**src/rtl/clk_div_ctrl_if.sv**
```systemverilog
// Divisor configuration handshake between the register bank (master) and the divider (slave).
interface clk_div_ctrl_if #(
  parameter int unsigned WIDTH = 8
) ();
  logic             cfg_valid;
  logic [WIDTH-1:0] cfg_div;
  logic             cfg_ready;
  logic             cfg_err;

  modport master (
    output cfg_valid,
    output cfg_div,
    input  cfg_ready,
    input  cfg_err
  );

  modport slave (
    input  cfg_valid,
    input  cfg_div,
    output cfg_ready,
    output cfg_err
  );
endinterface

```
**src/rtl/clk_div_ctrl.sv**
```systemverilog
// Run-time programmable clock divider; new divisors take effect only at a period boundary
// so clk_out never shows a runt pulse.
module clk_div_ctrl #(
  parameter int unsigned WIDTH       = 8,
  parameter int unsigned DEFAULT_DIV = 2
) (
  input  logic                clk_in,
  input  logic                reset,
  input  logic                enable,
  clk_div_ctrl_if.slave       cfg,
  output logic [WIDTH-1:0]    div_cur,
  output logic                clk_out,
  output logic                tick,
  output logic                busy
);

  typedef enum logic [1:0] {StIdle, StRun, StPend, StStop} state_e;

  localparam logic [WIDTH-1:0] DefDiv = WIDTH'(DEFAULT_DIV);

  state_e           state_q, state_d;
  logic [WIDTH-1:0] cnt_q, cnt_d;
  logic [WIDTH-1:0] div_q, div_d;
  logic [WIDTH-1:0] shadow_q, shadow_d;
  logic             clk_out_q, clk_out_d;
  logic             tick_q, tick_d;
  logic             err_q, err_d;

  logic             xfer;
  logic             div_ok;
  logic             at_end;
  logic [WIDTH-1:0] cnt_inc;
  logic [WIDTH-1:0] low_len;

  assign cfg.cfg_ready = (state_q != StPend);
  assign xfer          = cfg.cfg_valid && cfg.cfg_ready;
  assign div_ok        = (cfg.cfg_div >= WIDTH'(2));
  assign at_end        = (cnt_q == div_q - WIDTH'(1));
  assign cnt_inc       = at_end ? '0 : cnt_q + WIDTH'(1);
  // Ceiling of N/2: odd divisors keep the longer phase low.
  assign low_len       = div_q - (div_q >> 1);

  always_comb begin
    state_d  = state_q;
    cnt_d    = cnt_inc;
    div_d    = div_q;
    shadow_d = shadow_q;
    err_d    = xfer && !div_ok;

    unique case (state_q)
      StIdle: begin
        cnt_d = '0;
        if (xfer && div_ok) div_d = cfg.cfg_div;
        if (enable) state_d = StRun;
      end
      StRun: begin
        if (xfer && div_ok) begin
          shadow_d = cfg.cfg_div;
          state_d  = StPend;
        end else if (!enable) begin
          state_d = at_end ? StIdle : StStop;
        end
      end
      StStop: begin
        // A divisor offered while winding down is held like one offered while running.
        if (xfer && div_ok) begin
          shadow_d = cfg.cfg_div;
          state_d  = StPend;
        end else if (enable) begin
          state_d = StRun;
        end else if (at_end) begin
          state_d = StIdle;
        end
      end
      StPend: begin
        if (at_end) begin
          div_d   = shadow_q;
          state_d = enable ? StRun : StIdle;
        end
      end
      default: state_d = StIdle;
    endcase

    if (state_d == StIdle) begin
      clk_out_d = 1'b0;
      tick_d    = 1'b0;
    end else begin
      clk_out_d = (cnt_d >= low_len);
      tick_d    = (cnt_d == low_len);
    end
  end

  always_ff @(posedge clk_in or posedge reset) begin
    if (reset) begin
      state_q   <= StIdle;
      cnt_q     <= '0;
      div_q     <= DefDiv;
      shadow_q  <= '0;
      clk_out_q <= 1'b0;
      tick_q    <= 1'b0;
      err_q     <= 1'b0;
    end else begin
      state_q   <= state_d;
      cnt_q     <= cnt_d;
      div_q     <= div_d;
      shadow_q  <= shadow_d;
      clk_out_q <= clk_out_d;
      tick_q    <= tick_d;
      err_q     <= err_d;
    end
  end

  assign cfg.cfg_err = err_q;
  assign div_cur     = div_q;
  assign clk_out     = clk_out_q;
  assign tick        = tick_q;
  assign busy        = (state_q != StIdle);

endmodule

```
**src/flat_wrapper.sv**
```systemverilog
// flat-port wrapper written by rule: the top's interface ports become plain ports
module clk_div_ctrl_flat 
#(
  parameter int unsigned WIDTH       = 8,
  parameter int unsigned DEFAULT_DIV = 2
)
  (clk_in, reset, enable, div_cur, clk_out, tick, busy, cfg_cfg_valid, cfg_cfg_div, cfg_cfg_ready, cfg_cfg_err);
  clk_div_ctrl_if #(.WIDTH(WIDTH)) cfg_i ();
  input  logic clk_in;
  input  logic reset;
  input  logic enable;
  output logic [WIDTH-1:0] div_cur;
  output logic clk_out;
  output logic tick;
  output logic busy;
  input wire logic [$bits(cfg_i.cfg_valid)-1:0] cfg_cfg_valid;
  input wire logic [$bits(cfg_i.cfg_div)-1:0] cfg_cfg_div;
  output wire logic [$bits(cfg_i.cfg_ready)-1:0] cfg_cfg_ready;
  output wire logic [$bits(cfg_i.cfg_err)-1:0] cfg_cfg_err;
  assign cfg_i.cfg_valid = cfg_cfg_valid;
  assign cfg_i.cfg_div = cfg_cfg_div;
  assign cfg_cfg_ready = cfg_i.cfg_ready;
  assign cfg_cfg_err = cfg_i.cfg_err;
  clk_div_ctrl #(.WIDTH(WIDTH), .DEFAULT_DIV(DEFAULT_DIV)) u_core (.clk_in(clk_in), .reset(reset), .enable(enable), .cfg(cfg_i), .div_cur(div_cur), .clk_out(clk_out), .tick(tick), .busy(busy));
endmodule
```
**config.mk**
```make
export PLATFORM = asap7
export DESIGN_NAME = clk_div_ctrl_flat
export DESIGN_NICKNAME = d
export VERILOG_FILES = /design/src/rtl/clk_div_ctrl_if.sv /design/src/rtl/clk_div_ctrl.sv /design/src/flat_wrapper.sv
export SDC_FILE = /design/constraint.sdc
export NUM_CORES = 1
export LEC_CHECK = 0
export ABC_AREA = 1
export BUFFER_PORTS_ARGS = -buffer_cell BUFx4_ASAP7_75t_R
export CORE_ASPECT_RATIO = 0.9
export CORE_MARGIN = 0.75
export CORE_UTILIZATION = 60
export CORNER = WC
export CTS_BUF_LIST = BUFx8_ASAP7_75t_R
export CTS_CLUSTER_SIZE = 8
export DETAILED_ROUTE_END_ITERATION = 12
export GPL_TIMING_DRIVEN = 0
export PLACE_DENSITY = 0.94
export SLEW_MARGIN = 20
export SYNTH_ARGS = -nofsm -noshare
export SYNTH_HDL_FRONTEND = slang
export SYNTH_SLANG_ARGS = --single-unit
```
**constraint.sdc**
```tcl
# times in ps, capacitances in fF
create_clock -name clk_in -period 1590 [get_ports clk_in]
set_input_delay 159 -clock clk_in [delete_from_list [all_inputs] [get_ports clk_in]]
set_output_delay 159 -clock clk_in [all_outputs]
set_load 3 [all_outputs]
```
======== Word level (Yosys, flattened, before mapping) ========
Index checks and enable logic that the tools add are counted.
word-level totals
  logic and storage cells ................. 48
  input port bits ......................... 12
  output and inout bits ................... 13
  register bits after elaboration ......... 29
operators by class
  magnitude comparators ................... 2
  $add $sub $neg .......................... 3
  mux-type cells .......................... 17
  equality and inequality tests ........... 8
  reduce and logical (&&, ||, !) cells .... 11
operators with widths
  kind                                                                                 count
  8-bit two-way mux                                                                    4
  8-bit == test                                                                        2
  2-bit two-way mux                                                                    8
  8-bit case mux with 2 select lines                                                   1
  8-bit by 1-bit adder with 8-bit output, second input constant                        1
  8-bit by 2-bit greater-or-equal comparator with 1-bit output, second input constant  1
  8-bit greater-or-equal comparator                                                    1
  2-bit case mux with 4 select lines                                                   1
  8-bit by 1-bit subtractor with 8-bit output, second input constant                   1
  8-bit by 7-bit subtractor with 8-bit output                                          1
  2-bit == test, second input constant                                                 2
  2-bit zero test                                                                      2
  2-bit by 1-bit inequality test with 1-bit output, second input constant              2
  2-bit nonzero test                                                                   2
  1-bit logical AND                                                                    3
  1-bit two-way mux                                                                    3
  3-bit AND reduction                                                                  1
  2-bit by 1-bit == test with 1-bit output, second input constant                      1
  2-bit inequality test, second input constant                                         1
  2-bit AND reduction                                                                  1
  2-bit OR reduction                                                                   1
  1-bit zero test                                                                      1

======== Depth between registers and ports, before layout ========
Gate-level depths: netlist of run 1.
  word-level depth ........................ 8
  depth in mapped cells ................... 15
  depth with buffers taken out ............ 14

======== Worst setup path before layout of run 1 ========
Ideal clock, no wire load.
  path type ............................... register to register
  start point ............................. register u_core.div_q[0] (netlist: u_core.div_cur[0])
  end point ............................... register u_core.div_q[0] (netlist: u_core.div_cur[0])
  arrival time ............................ 536.2 ps
  buffers on the path ..................... 2
  clock period less this slack ............ 548.2 ps
  required time ........................... 1578.1 ps
  setup time .............................. 11.9 ps
  cell stages (with the launch flop) ...... 13
  path slack .............................. 1041.8 ps
  cell sequence ........................... DFFASRHQNx1 -> BUFx12f -> NAND2x2 -> NOR2x2 -> NAND2x1 -> XOR2x1 -> NAND2x1 -> NOR2x2 -> NAND2x2 -> OAI22x1 -> BUFx6f -> NOR2x1 -> AO21x2
on the way
  cells in the longest elaborated chain, start to end .. 4
RTL lines
  element                                                     line                 source
  from (decl)                                                 clk_div_ctrl.sv:23   logic [WIDTH-1:0] div_q, div_d;
  from (signal assigned)                                      clk_div_ctrl.sv:97   div_q <= DefDiv;
  from (signal assigned)                                      clk_div_ctrl.sv:105  div_q <= div_d;
  8-bit by 1-bit subtractor with 8-bit output                 clk_div_ctrl.sv:38   assign at_end = (cnt_q == div_q - WIDTH'(1));
  8-bit == test                                               clk_div_ctrl.sv:38
  2-bit by 1-bit inequality test with 1-bit output (no line)  --
  3-bit AND reduction (no line)                               --
Every way passes these cells.
A chain may end at the register's enable or synchronous reset.

======== Final worst setup path of run 1 ========
Ends and elaborated chain as after synthesis.

==> out/summary.json, run 1 <==
{
  "synthesis": {
    "syn_area_sq_um": 35.3,
    "synth_adder_area_share": 0.00372,
    "synth.ff_latch_count": 29,
    "synth_xor_xnor_area_share": 0.0917,
    "seq_area_frac_synth": 0.311,
    "ys_warn_count": 1,
    "synth_compound_gate_area_share": 0.199,
    "synth.avg_cell_area_sq_um": 0.130,
    "post_synthesis_cells": 272,
    "synth_comb_area_leader": "simple AND/OR/NAND/NOR gates",
    "ys_types": 28,
    "synth-simple-area-share": 0.303
  },
  "critical_path": {
    "critPathKind": "flip-flop to flip-flop",
    "crit_required_ps": 1650,
    "sort_of_element_at_the_start_of_the_critical_path": "flip-flop",
    "timing.critical_path.to_type": "flip-flop",
    "cp_max_fo": 10,
    "crit_arrival_ps": 658
  },
  "route": {
    "avgViaCountPerCell": 6.28,
    "drt_drc_violations_left": 0,
    "detail_route.wl_per_cell_microns": 1.54,
    "final_antenna_net_count": 0,
    "dr_total_vias": 2411,
    "dr.pass1.iters": 3,
    "drt-initial-drc-count": 46,
    "totalWireLength_microns": 593
  },
  "layout": {
    "finish.net_count": 344,
    "area_growth_syn_to_layout_pct": 18.2,
    "antenna_cells_inserted": 0,
    "instances_no_fill": 384,
    "fraction_of_layout_instances_using_a_drive_strength_above_1": 0.274,
    "num-fill-cells": 259
  },
  "clock_tree": {
    "cts-htree-levels": 2,
    "worstSkewPairLatency_ps": 66,
    "worst_setup_hold_path_clk_slew_ps": 21,
    "max-clock-path-buffers": 2,
    "hold_buffers_post_cts": 0,
    "cts_tree": "built",
    "cts-buffers-inserted": 5,
    "clock-sinks": 29,
    "post_cts.repair.setup_buffers": 0,
    "post_cts_resized": 0,
    "root_buffer": "BUFx8"
  },
  "sta": {
    "rsz0062_at_grt": "false",
    "clock-skew-final_ps": 2.71,
    "slew_headroom": 0.522,
    "layout_min_cycle_time_ps": 598,
    "hold_violations": 0,
    "finalSetupViolations": 0,
    "timing.final.max_slew_violations": 0,
    "final_min_period_over_clock_period": 0.376,
    "setup_total_negative_slack_ps": 0,
    "timing.fmax_mhz": 1670,
    "max_slew.worst_pin.slew_ps": 153,
    "min_setup_slack_post_route_ps": 992,
    "timing.hold.ws_ps": 119
  },
  "status": {
    "status": "finished, final reports clean"
  },
  "grt": {
    "track_usage": 0.0926,
    "grt_pass1_vias": 2272,
    "grt_pass1_wl_microns": 997,
    "total_overflow_reported_by_the_global_router": 0,
    "pin_count_of_the_biggest_net_entering_global_routing": 17
  },
  "pwr": {
    "ir_drop_mv": 0.895,
    "fin_total_pwr_uw": 156,
    "pwr_density_cell_nw_per_um2": 3740,
    "power.leakage_uw": 0.427
  },
  "placement": {
    "hpwl_microns": 486,
    "numPortBuffers": 24,
    "placed_cells_incl_taps": 377,
    "post-place-ws_ps": 997,
    "gp_congestion": 0.572
  },
  "run": {
    "max_cap_violations": 0
  },
  "hold_path": {
    "hold_path.class": "flip-flop to flip-flop"
  },
  "die": {
    "die_height_microns": 8.78,
    "number_of_placement_rows": 26,
    "die_x_microns": 9.58,
    "dieArea_sq_um": 84.1,
    "design.portCount": 25,
    "core_area_sq_um": 56.5,
    "initial_utilization": 0.625
  }
}
-- layout make-up --
cell class                      instances  area [sq um]  share of cell area
Clock buffer                            5         0.875              0.0210
Sequential cell                        29          11.0               0.264
Tie cell                               29          1.27              0.0304
Buffer                                  9          1.33              0.0318
Tap cell                               52          1.52              0.0364
Inverter                               41          1.87              0.0447
Clock inverter                          2         0.131             0.00315
Multi-Input combinational cell        192          21.1               0.505
Timing Repair Buffer                   25          2.65              0.0636
-- cell usage in the layout (no fill, tap or decap), types with 7 or more instances in the layout --
cell         synthesis  routed
AND2x2              10      10
XOR2x2              15      15
BUFx4                0      24
NOR2x1              38      38
AO21x1              21      21
AOI21x1             21      21
TIEHIx1              1      29
OAI21x1             16      16
DFFASRHQNx1         29      29
NAND3x1              7       7
NAND2x1             23      23
INVx1               37      36
-- cell families after synthesis --
family,Yosys count
flip-flops,29
adder cells (fa/ha/maj),1
AND/OR/NAND/NOR,105
AO/OA/AOI/OAI,66
buffers and inverters,50
other,1
XOR/XNOR,20
-- worst paths after layout --
path,from,endpoint,slack (ps),depth (start not counted)
max,u_core.div_cur[0]$_DFFE_PP0P_,u_core.div_cur[0]$_DFFE_PP0P_,992,12
min,u_core.shadow_q[7]$_DFFE_PP0P_,u_core.shadow_q[7]$_DFFE_PP0P_,119,2
max reg2reg,u_core.div_cur[0]$_DFFE_PP0P_,u_core.div_cur[0]$_DFFE_PP0P_,992,12
min reg2reg,u_core.shadow_q[7]$_DFFE_PP0P_,u_core.shadow_q[7]$_DFFE_PP0P_,119,2
max in group asynchronous,reset,u_core.div_cur[1]$_DFFE_PP1P_,1352,3
min in group asynchronous,reset,u_core.cfg.cfg_err$_DFF_PP0_,127,2
-- routing by layer --
layer | GRT usage | routed length, microns | vias to the layer above
M4 | 0.0235 | 53 | 23
M7 | 0 | 0 | -
M3 | 0.188 | 294 | 137
M2 | 0.219 | 232 | 1307
M5 | 0.0189 | 12 | 0
M6 | 0 | 0 | 0
M1 | - | - | 944
-- cells in the mapped netlist --
cell	n	area share
AO21x1	21	0.052
AND2x2	10	0.025
DFFASRHQNx1	29	0.31
OR3x1	5	0.012
OAI22x1	1	0.0041
AO21x2	2	0.0058
NAND2x2	3	0.012
OAI21x1	16	0.053
BUFx12f	2	0.015
NOR2x1	38	0.094
OA21x2	5	0.014
AND3x1	6	0.015
AND2x6	1	0.0050
NOR2x2	5	0.021
INVx1	37	0.046
BUFx2	3	0.0062
NAND3x1	7	0.032
XOR2x1	2	0.0099
OR4x1	1	0.0029
AOI21x1	21	0.069
MAJx2	1	0.0037
XOR2x2	15	0.068
XNOR2x2	3	0.014
TIEHIx1	1	0.0012
INVx2	4	0.0066
BUFx6f	4	0.017
NAND2x1	23	0.057
NOR3x1	6	0.027
-- report_power, final --
part           total, uW  switching [uW]  internal [uW]
registers           31.6            6.23           25.3
logic                109            60.8           48.3
clock network       14.8            6.15           8.67
total                156            73.2           82.3
-- worst max-delay path: stages, from the launching register on --
cell,delay [ps]
DFFASRHQNx1,103
BUFx12f,42
NAND2x2,49
NOR2x2,35
NAND2x1,27
XOR2x1,46
NAND2x1,26
NOR2x2,34
NAND2x2,34
OAI22x1,74
BUFx6f,57
NOR2x1,17
AO21x2,38
-- metrics by stage --
| stage | instance area (sq um) | util |
|---|---|---|
| 2_1_floorplan | 36.5 | - |
| 3_3_place_gp | 40.5 | 0.717 |
| 3_5_place_dp | 40.7 | 0.721 |
| 4_1_cts | 41.7 | 0.739 |
| 5_1_grt | 41.7 | 0.739 |
| 6_report | 41.7 | 0.739 |
-- state kept, by name, summed over array words and instances (netlist names) --
name                count
u_core.cnt_q            8
u_core.div_cur          8
u_core.cfg.cfg_err      1
u_core.shadow_q         8
u_core.tick             1
u_core.clk_out          1
u_core.state_q          2
No activity file was read; power rests on OpenSTA's default activity.
==> run 2, diff against run 1 <==
- clock period: 1590 -> 570 ps (I/O delays scaled with it)
==> run 2 against run 1 <==
  * Sequential power grew to 2.8 times the previous value
  * Register-to-register slack lost 980 ps
  * Cell count up 2.3%
  * Critical path type unchanged
==> out/summary.json, run 2 (same netlist as run 1, synthesis figures left out) <==
{
  "route": {
    "dr_total_vias": {"value": 2452, "change": "was 2,411"},
    "drt_drc_violations_left": {"value": 0, "change": "unchanged"},
    "dr_wl_m3": {"value": 323, "unit": "microns", "change": "was 294 microns"},
    "totalWireLength": {"value": 627, "unit": "microns", "change": "was 593 microns"},
    "avgViaCountPerCell": {"value": 6.24, "change": "was 6.28"},
    "final_antenna_net_count": {"value": 0, "change": "unchanged"},
    "m4_length": {"value": 65, "unit": "microns", "change": "was 53 microns"},
    "dr.pass1.iters": {"value": 3, "change": "unchanged"},
    "detail_route.wl_per_cell": {"value": 1.60, "unit": "microns", "change": "was 1.54 microns"},
    "m2Wirelength": {"value": 225, "unit": "microns", "change": "was 232 microns"},
    "drt-initial-drc-count": {"value": 51, "change": "was 46"}
  },
  "die": {
    "number_of_placement_rows": {"value": 26, "change": "unchanged"},
    "core_area": {"value": 56.5, "unit": "sq um", "change": "unchanged"},
    "initial_utilization": {"value": 0.625, "change": "unchanged"},
    "design.portCount": {"value": 25, "change": "unchanged"},
    "die_x": {"value": 9.58, "unit": "microns", "change": "unchanged"},
    "dieArea": {"value": 84.1, "unit": "sq um", "change": "unchanged"},
    "die_height": {"value": 8.78, "unit": "microns", "change": "unchanged"}
  },
  "sta": {
    "clock-skew-final": {"value": 3.12, "unit": "ps", "change": "was 2.71 ps"},
    "layout_min_cycle_time": {"value": 559, "unit": "ps", "change": "was 598 ps"},
    "timing.final.max_slew_violations": {"value": 0, "change": "unchanged"},
    "hold_violations": {"value": 0, "change": "unchanged"},
    "final_min_period_over_clock_period": {"value": 0.981, "change": "was 0.376"},
    "finalSetupViolations": {"value": 0, "change": "unchanged"},
    "slew_headroom": {"value": 0.522, "change": "about the same"},
    "max_slew.worst_pin.slew": {"value": 153, "unit": "ps", "change": "about the same"},
    "rsz0062_at_grt": {"value": "true", "change": "was false"},
    "timing.fmax": {"value": 1790, "unit": "MHz", "change": "was 1670 MHz"}
  },
  "pwr": {
    "switching_share": {"value": 0.466, "change": "was 0.470"},
    "net-switching-power": {"value": 208, "unit": "uW", "change": "was 73.2 uW"},
    "seq_power_share": {"value": 0.197, "change": "was 0.203"},
    "pwr_density_cell": {"value": 10400, "unit": "nW/um^2", "change": "was 3740 nW/um^2"},
    "power_frac_comb": {"value": 0.711, "change": "was 0.702"},
    "intPower": {"value": 238, "unit": "uW", "change": "was 82.3 uW"},
    "power_frac_clock": {"value": 0.093, "change": "was 0.095"},
    "ir_drop": {"value": 2.58, "unit": "mV", "change": "was 0.895 mV"},
    "power.leakage": {"value": 0.450, "unit": "uW", "change": "was 0.427 uW"}
  },
  "clock_tree": {
    "cts-htree-levels": {"value": 2, "change": "unchanged"},
    "worstSkewPairLatency": {"value": 66, "unit": "ps", "change": "about the same"},
    "cts-buffers-inserted": {"value": 5, "change": "unchanged"},
    "max-clock-path-buffers": {"value": 2, "change": "unchanged"},
    "hold_buffers_post_cts": {"value": 0, "change": "unchanged"},
    "cts_tree": {"value": "built", "change": "unchanged"},
    "clock-sinks": {"value": 29, "change": "unchanged"},
    "worst_setup_hold_path_clk_slew": {"value": 21, "unit": "ps", "change": "about the same"},
    "root_buffer": {"value": "BUFx8", "change": "unchanged"}
  },
  "critical_path": {
    "slowest_delay": {"value": 91, "unit": "ps", "change": "was 103 ps"},
    "worst_path_max_delay_cell": {"value": "DFFASRHQNx1", "change": "unchanged"},
    "crit_required": {"value": 605, "unit": "ps", "change": "was 1650 ps"},
    "crit_arrival": {"value": 594, "unit": "ps", "change": "was 658 ps"},
    "timing.critical_path.to_type": {"value": "flip-flop", "change": "unchanged"},
    "critical_path.top_delay_family": {"value": "simple AND/OR/NAND/NOR gates", "change": "unchanged"},
    "worst-path-buf-inv": {"value": 2, "change": "unchanged"},
    "critPathKind": {"value": "flip-flop to flip-flop", "change": "unchanged"},
    "cp_max_fo": {"value": 6, "change": "was 10"},
    "sort_of_element_at_the_start_of_the_critical_path": {"value": "flip-flop", "change": "unchanged"},
    "worstPathCellList": {"value": "BUFx12, NAND2x2, NOR2x2, NAND2x1, XOR2x1, NAND2x1, NOR2x2, AOI21x1, AND3x1, OAI21x1, NOR2x1, INVx1, NOR3x1", "change": "was BUFx12f, NAND2x2, NOR2x2, NAND2x1, XOR2x1, NAND2x1, NOR2x2, NAND2x2, OAI22x1, BUFx6f, NOR2x1, AO21x2"}
  },
  "layout": {
    "instances_no_fill": {"value": 393, "change": "was 384"},
    "num-fill-cells": {"value": 252, "change": "was 259"},
    "final_core_util": {"value": 0.756, "change": "was 0.739"},
    "area_growth_syn_to_layout": {"value": 21.0, "unit": "%", "change": "was 18.2%"},
    "finish.net_count": {"value": 353, "change": "was 344"},
    "antenna_cells_inserted": {"value": 0, "change": "unchanged"},
    "most_common_cell_after_layout_fill_and_taps_aside": {"value": "NOR2x1", "change": "unchanged"},
    "fraction_of_layout_instances_using_a_drive_strength_above_1": {"value": 0.296, "change": "was 0.274"},
    "layout.cells.most_common_list": {"value": "NOR2x1, INVx1, DFFASRHQNx1, TIEHIx1, BUFx4", "change": "unchanged"}
  },
  "grt": {
    "total_overflow_reported_by_the_global_router": {"value": 0, "change": "unchanged"},
    "track_usage": {"value": 0.0948, "change": "was 0.0926"},
    "pin_count_of_the_biggest_net_entering_global_routing": {"value": 17, "change": "unchanged"},
    "grt_pass1_vias": {"value": 2315, "change": "was 2,272"},
    "grt_pass1_wl": {"value": 1020, "unit": "microns", "change": "was 997 microns"}
  },
  "placement": {
    "gp_congestion": {"value": 0.572, "change": "unchanged"},
    "placed_cells_incl_taps": {"value": 377, "change": "unchanged"},
    "hpwl": {"value": 486, "unit": "microns", "change": "unchanged"},
    "numPortBuffers": {"value": 24, "change": "unchanged"}
  },
  "status": {
    "status": {"value": "finished, final reports clean", "change": "unchanged"}
  },
  "run": {
    "max_cap_violations": {"value": 0, "change": "unchanged"}
  },
  "hold_path": {
    "hold_path.class": {"value": "input port to asynchronous set/reset pin", "change": "was flip-flop to flip-flop"}
  }
}
-- run 2: cell count changes in the layout (fill, tap and decap cells not counted) --
cell and change:
BUFx12 +1, BUFx2 +4, BUFx6f +4, BUFx12f -1
NOR2x2 +1, BUFx3 +1, NOR2x1 -1
-- run 2: cell type report --
| class | count | area, sq um | share of cell area |
|---|---|---|---|
| plain buffers | 9 | 1.30 | 0.0304 |
| clock buffers | 5 | 0.875 | 0.0205 |
| clock inverters | 2 | 0.131 | 0.00307 |
| inverters | 41 | 1.87 | 0.0437 |
| multi-input cells | 192 | 21.1 | 0.495 |
| flip-flops and latches | 29 | 11.0 | 0.257 |
| well taps | 52 | 1.52 | 0.0355 |
| tie cells | 29 | 1.27 | 0.0297 |
| repair buffers | 34 | 3.62 | 0.0847 |
-- run 2: path summary, 6_finish.rpt --
kind	start	endpoint	slack, ps	depth (start not counted)
min in group clk_in	cfg_cfg_valid	u_core.cfg.cfg_err$_DFF_PP0_	28	2
min reg2reg	u_core.shadow_q[7]$_DFFE_PP0P_	u_core.shadow_q[7]$_DFFE_PP0P_	119	2
max reg2reg	u_core.div_cur[0]$_DFFE_PP0P_	u_core.tick$_DFF_PP0_	11	13
max in group asynchronous	reset	u_core.div_cur[1]$_DFFE_PP1P_	435	3
max	u_core.div_cur[0]$_DFFE_PP0P_	u_core.tick$_DFF_PP0_	11	13
min	reset	u_core.cfg.cfg_err$_DFF_PP0_	25	2
-- run 2: timing repair --
item | 4_1_cts | 5_1_grt
resized for setup | 1 | 3
pin swaps | 4 | 16
setup buffers | 4 | 5
endpoints found under the setup margin | 10 | 2
-- run 2: per-stage QoR --
step / instance area [sq um] / setup TNS (ps) / setup slack, ps / total power (uW) / hold WS [ps]
4_1_cts: 42.2 / 0 / 12.8 / 440 / 25.4
5_1_grt: 42.7 / -20.8 / -12.3 / 464 / 26.4
2_1_floorplan: 36.5 / 0 / 21.8 / 352 / 58.6
6_report: 42.7 / 0 / 11.1 / 446 / 25.3
3_3_place_gp: 40.5 / -152 / -20.6 / 386 / 98.6
3_5_place_dp: 40.7 / -179 / -23.5 / 392 / 99.8
-- run 2: power by group through the flow --
| stage | sequential [uW] | combinational (uW) | clock (uW) |
|---|---|---|---|
| floorplan | 86.2 | 266 | 0 |
| global placement | 88.3 | 298 | 0 |
| detailed placement | 88.8 | 303 | 0 |
| CTS | 88.0 | 311 | 41.2 |
| global route | 89.2 | 332 | 42.5 |
| finish | 87.8 | 317 | 41.3 |
-- run 2: worst register-to-register path, delay by kind of cell, from the launching register on --
kind                   cells  stage delay [ps]
buffers and inverters      2               73
AO/OA/AOI/OAI              2               68
flip-flops                 1               91
AND/OR/NAND/NOR            8              269
XOR/XNOR                   1               28
-- run 2: layer usage --
metal  up-vias  global-route usage  share of wire
M1         962                   -              -
M2        1314               0.225           0.36
M3         153               0.194           0.52
M4          23              0.0210           0.10
M5           0              0.0199          0.021
M6           0                   0              0
M7           -                   0              0
==> run 3, diff against run 2 <==
- CORE_UTILIZATION: 60 -> 56
- PLACE_DENSITY: 0.94 -> 0.92
- clock period: 570 -> 498 ps (I/O delays scaled with it)
==> run 3 against run 2 <==
  * The flow now finishes with violations (negative setup slack)
  * Via count up 4.8%
  * Final area grew 2.3%
  * Sequential share of layout area fell by 0.58 points
  * Cell count increased by 2.3%
  * Power up 18%
  * Routed wire length up 7.7%
  * Critical path type unchanged
  * Global-route usage fell by 0.37 points
==> out/summary.json, run 3 (same netlist as run 1, synthesis figures left out) <==
{
  "status": {
    "status": {"value": "complete, but fails checks", "change": "was finished, final reports clean"},
    "violations": "negative setup slack"
  },
  "placement": {
    "gp_congestion": {"value": 0.532, "change": "was 0.572"},
    "numPortBuffers": {"value": 24, "change": "unchanged"},
    "post-place-ws": {"value": -93.3, "unit": "ps", "change": "was -23.5 ps"},
    "detailed_place.area": {"value": 40.8, "unit": "sq um", "change": "was 40.7 sq um"},
    "hpwl": {"value": 477, "unit": "microns", "change": "was 486 microns"}
  },
  "sta": {
    "hold_violations": {"value": 0, "change": "unchanged"},
    "timing.fmax": {"value": 1770, "unit": "MHz", "change": "was 1790 MHz"},
    "clock-skew-final": {"value": 3.38, "unit": "ps", "change": "was 3.12 ps"},
    "rsz0062_at_grt": {"value": "true", "change": "unchanged"},
    "finalSetupViolations": {"value": 12, "change": "was 0"},
    "slew_headroom": {"value": 0.517, "change": "was 0.522"},
    "layout_min_cycle_time": {"value": 564, "unit": "ps", "change": "was 559 ps"},
    "final_min_period_over_clock_period": {"value": 1.13, "change": "was 0.981"},
    "min_setup_slack_post_route": {"value": -65.5, "unit": "ps", "change": "was 11.1 ps"},
    "timing.final.max_slew_violations": {"value": 0, "change": "unchanged"},
    "max_slew.worst_pin.slew": {"value": 154, "unit": "ps", "change": "was 153 ps"}
  },
  "die": {
    "core_area": {"value": 60.6, "unit": "sq um", "change": "was 56.5 sq um"},
    "number_of_placement_rows": {"value": 27, "change": "was 26"},
    "design.portCount": {"value": 25, "change": "unchanged"},
    "initial_utilization": {"value": 0.582, "change": "was 0.625"},
    "dieArea": {"value": 89.1, "unit": "sq um", "change": "was 84.1 sq um"},
    "die_height": {"value": 9.03, "unit": "microns", "change": "was 8.78 microns"},
    "die_x": {"value": 9.87, "unit": "microns", "change": "was 9.58 microns"}
  },
  "clock_tree": {
    "root_buffer": {"value": "BUFx8", "change": "unchanged"},
    "clock-sinks": {"value": 29, "change": "unchanged"},
    "max-clock-path-buffers": {"value": 2, "change": "unchanged"},
    "cts-htree-levels": {"value": 2, "change": "unchanged"},
    "cts_tree": {"value": "built", "change": "unchanged"},
    "worstSkewPairLatency": {"value": 66, "unit": "ps", "change": "about the same"},
    "cts-buffers-inserted": {"value": 5, "change": "unchanged"},
    "worst_setup_hold_path_clk_slew": {"value": 21, "unit": "ps", "change": "about the same"}
  },
  "run": {
    "max_cap_violations": {"value": 0, "change": "unchanged"}
  },
  "pwr": {
    "pwr_density_cell": {"value": 12100, "unit": "nW/um^2", "change": "was 10,400 nW/um^2"},
    "ir_drop": {"value": 3.97, "unit": "mV", "change": "was 2.58 mV"},
    "power.leakage": {"value": 0.473, "unit": "uW", "change": "was 0.450 uW"},
    "fin_total_pwr": {"value": 527, "unit": "uW", "change": "was 446 uW"}
  },
  "grt": {
    "track_usage": {"value": 0.0911, "change": "was 0.0948"},
    "total_overflow_reported_by_the_global_router": {"value": 0, "change": "unchanged"},
    "pin_count_of_the_biggest_net_entering_global_routing": {"value": 18, "change": "was 17"},
    "grt_pass1_wl": {"value": 1050, "unit": "microns", "change": "was 1020 microns"},
    "grt_pass1_vias": {"value": 2371, "change": "was 2,315"}
  },
  "layout": {
    "area_growth_syn_to_layout": {"value": 23.8, "unit": "%", "change": "was 21.0%"},
    "fraction_of_layout_instances_using_a_drive_strength_above_1": {"value": 0.316, "change": "was 0.296"},
    "layout.cells.most_common_list": {"value": "NOR2x1, INVx1, DFFASRHQNx1, TIEHIx1, BUFx4", "change": "unchanged"},
    "most_common_cell_after_layout_fill_and_taps_aside": {"value": "NOR2x1", "change": "unchanged"},
    "post-route-cell-area": {"value": 43.7, "unit": "sq um", "change": "was 42.7 sq um"},
    "finish.net_count": {"value": 359, "change": "was 353"},
    "final_core_util": {"value": 0.721, "change": "was 0.756"},
    "antenna_cells_inserted": {"value": 0, "change": "unchanged"}
  },
  "critical_path": {
    "sort_of_element_at_the_start_of_the_critical_path": {"value": "flip-flop", "change": "unchanged"},
    "crit_required": {"value": 534, "unit": "ps", "change": "was 605 ps"},
    "crit_arrival": {"value": 599, "unit": "ps", "change": "was 594 ps"},
    "worst_path_max_delay_cell": {"value": "DFFASRHQNx1", "change": "unchanged"},
    "cp_common_cell": "OAI21x1",
    "slowest_delay": {"value": 94, "unit": "ps", "change": "was 91 ps"},
    "cp_max_fo": {"value": 6, "change": "unchanged"},
    "worstPathCellList": {"value": "BUFx12, NAND2x2, BUFx3, AOI21x1, OAI21x1, NOR2x1, NAND3x1, OAI21x1, BUFx6f, NOR3x2, OAI21x1, OAI21x1, NAND2x1, AOI21x1", "change": "was BUFx12, NAND2x2, NOR2x2, NAND2x1, XOR2x1, NAND2x1, NOR2x2, AOI21x1, AND3x1, OAI21x1, NOR2x1, INVx1, NOR3x1"},
    "timing.critical_path.to_type": {"value": "flip-flop", "change": "unchanged"},
    "critPathKind": {"value": "flip-flop to flip-flop", "change": "unchanged"}
  },
  "route": {
    "drt_drc_violations_left": {"value": 0, "change": "unchanged"},
    "totalWireLength": {"value": 675, "unit": "microns", "change": "was 627 microns"},
    "drt-initial-drc-count": {"value": 54, "change": "was 51"},
    "dr.pass1.iters": {"value": 2, "change": "was 3"},
    "detail_route.wl_per_cell": {"value": 1.68, "unit": "microns", "change": "was 1.60 microns"},
    "final_antenna_net_count": {"value": 0, "change": "unchanged"},
    "avgViaCountPerCell": {"value": 6.39, "change": "was 6.24"},
    "dr_total_vias": {"value": 2569, "change": "was 2,452"}
  },
  "hold_path": {
    "hold_path.class": {"value": "input port to asynchronous set/reset pin", "change": "unchanged"}
  }
}
==> run 3: critical path, delay by kind of cell (launching register included) <==
| family | cells | cell delay, ps |
|---|---|---|
| compound gates | 6 | 160 |
| simple gates | 5 | 142 |
| buf+inv | 3 | 133 |
| flops | 1 | 94 |
==> run 3: path summary, 6_finish.rpt <==
kind | start | endpoint | slack (ps) | depth (start not counted)
worst min register to register | u_core.shadow_q[4]$_DFFE_PP0P_ | u_core.shadow_q[4]$_DFFE_PP0P_ | 119 | 2
min in group clk_in | cfg_cfg_valid | u_core.cfg.cfg_err$_DFF_PP0_ | 20 | 2
max in group asynchronous | reset | u_core.div_cur[1]$_DFFE_PP1P_ | 370 | 3
worst max-delay path | u_core.div_cur[1]$_DFFE_PP1P_ | u_core.clk_out$_DFF_PP0_ | -66 | 14
worst min-delay path | reset | u_core.state_q[1]$_DFF_PP0_ | 16 | 2
worst max register to register | u_core.div_cur[1]$_DFFE_PP1P_ | u_core.clk_out$_DFF_PP0_ | -66 | 14
==> run 3: cell type report <==
type	count	area, sq um
Tap cell	54	1.57
Timing Repair Buffer	40	4.32
Buffer	9	1.27
Tie cell	29	1.27
Clock inverter	3	0.204
Multi-Input combinational cell	192	21.3
Inverter	41	1.87
Sequential cell	29	11.0
Clock buffer	5	0.875
Fill cell	256	16.9
==> run 3: power by group <==
group / internal, uW / switching [uW]
Clock: 28.2 / 21.1
Sequential: 80.8 / 19.9
Combinational: 172 / 206
==> run 3: timing repair <==
| item | 4_1_cts | 5_1_grt |
|---|---|---|
| hold buffers | 0 | 0 |
| pin swaps | 15 | 12 |
| cloned | 1 | 0 |
| resized for setup | 5 | 6 |
| setup buffers | 9 | 5 |
| setup endpoints to repair | 11 | 14 |
==> run 3: stage by stage <==
stage	hold WS [ps]	TNS [ps]	std cells
after global routing	16.5	-626	402
final	15.8	-432	402
after detailed placement	91.2	-907	379
after global placement	91.4	-785	378
after CTS	14.5	-373	397
after floorplan	51.4	-451	300
==> run 3: layer usage <==
metal,GRT usage,routed length [microns],part of all wire
M3,0.191,357,0.53
M4,0.0218,63,0.093
M6,0,0,0
M5,0.0202,15,0.022
M2,0.208,239,0.35
M7,0,0,0
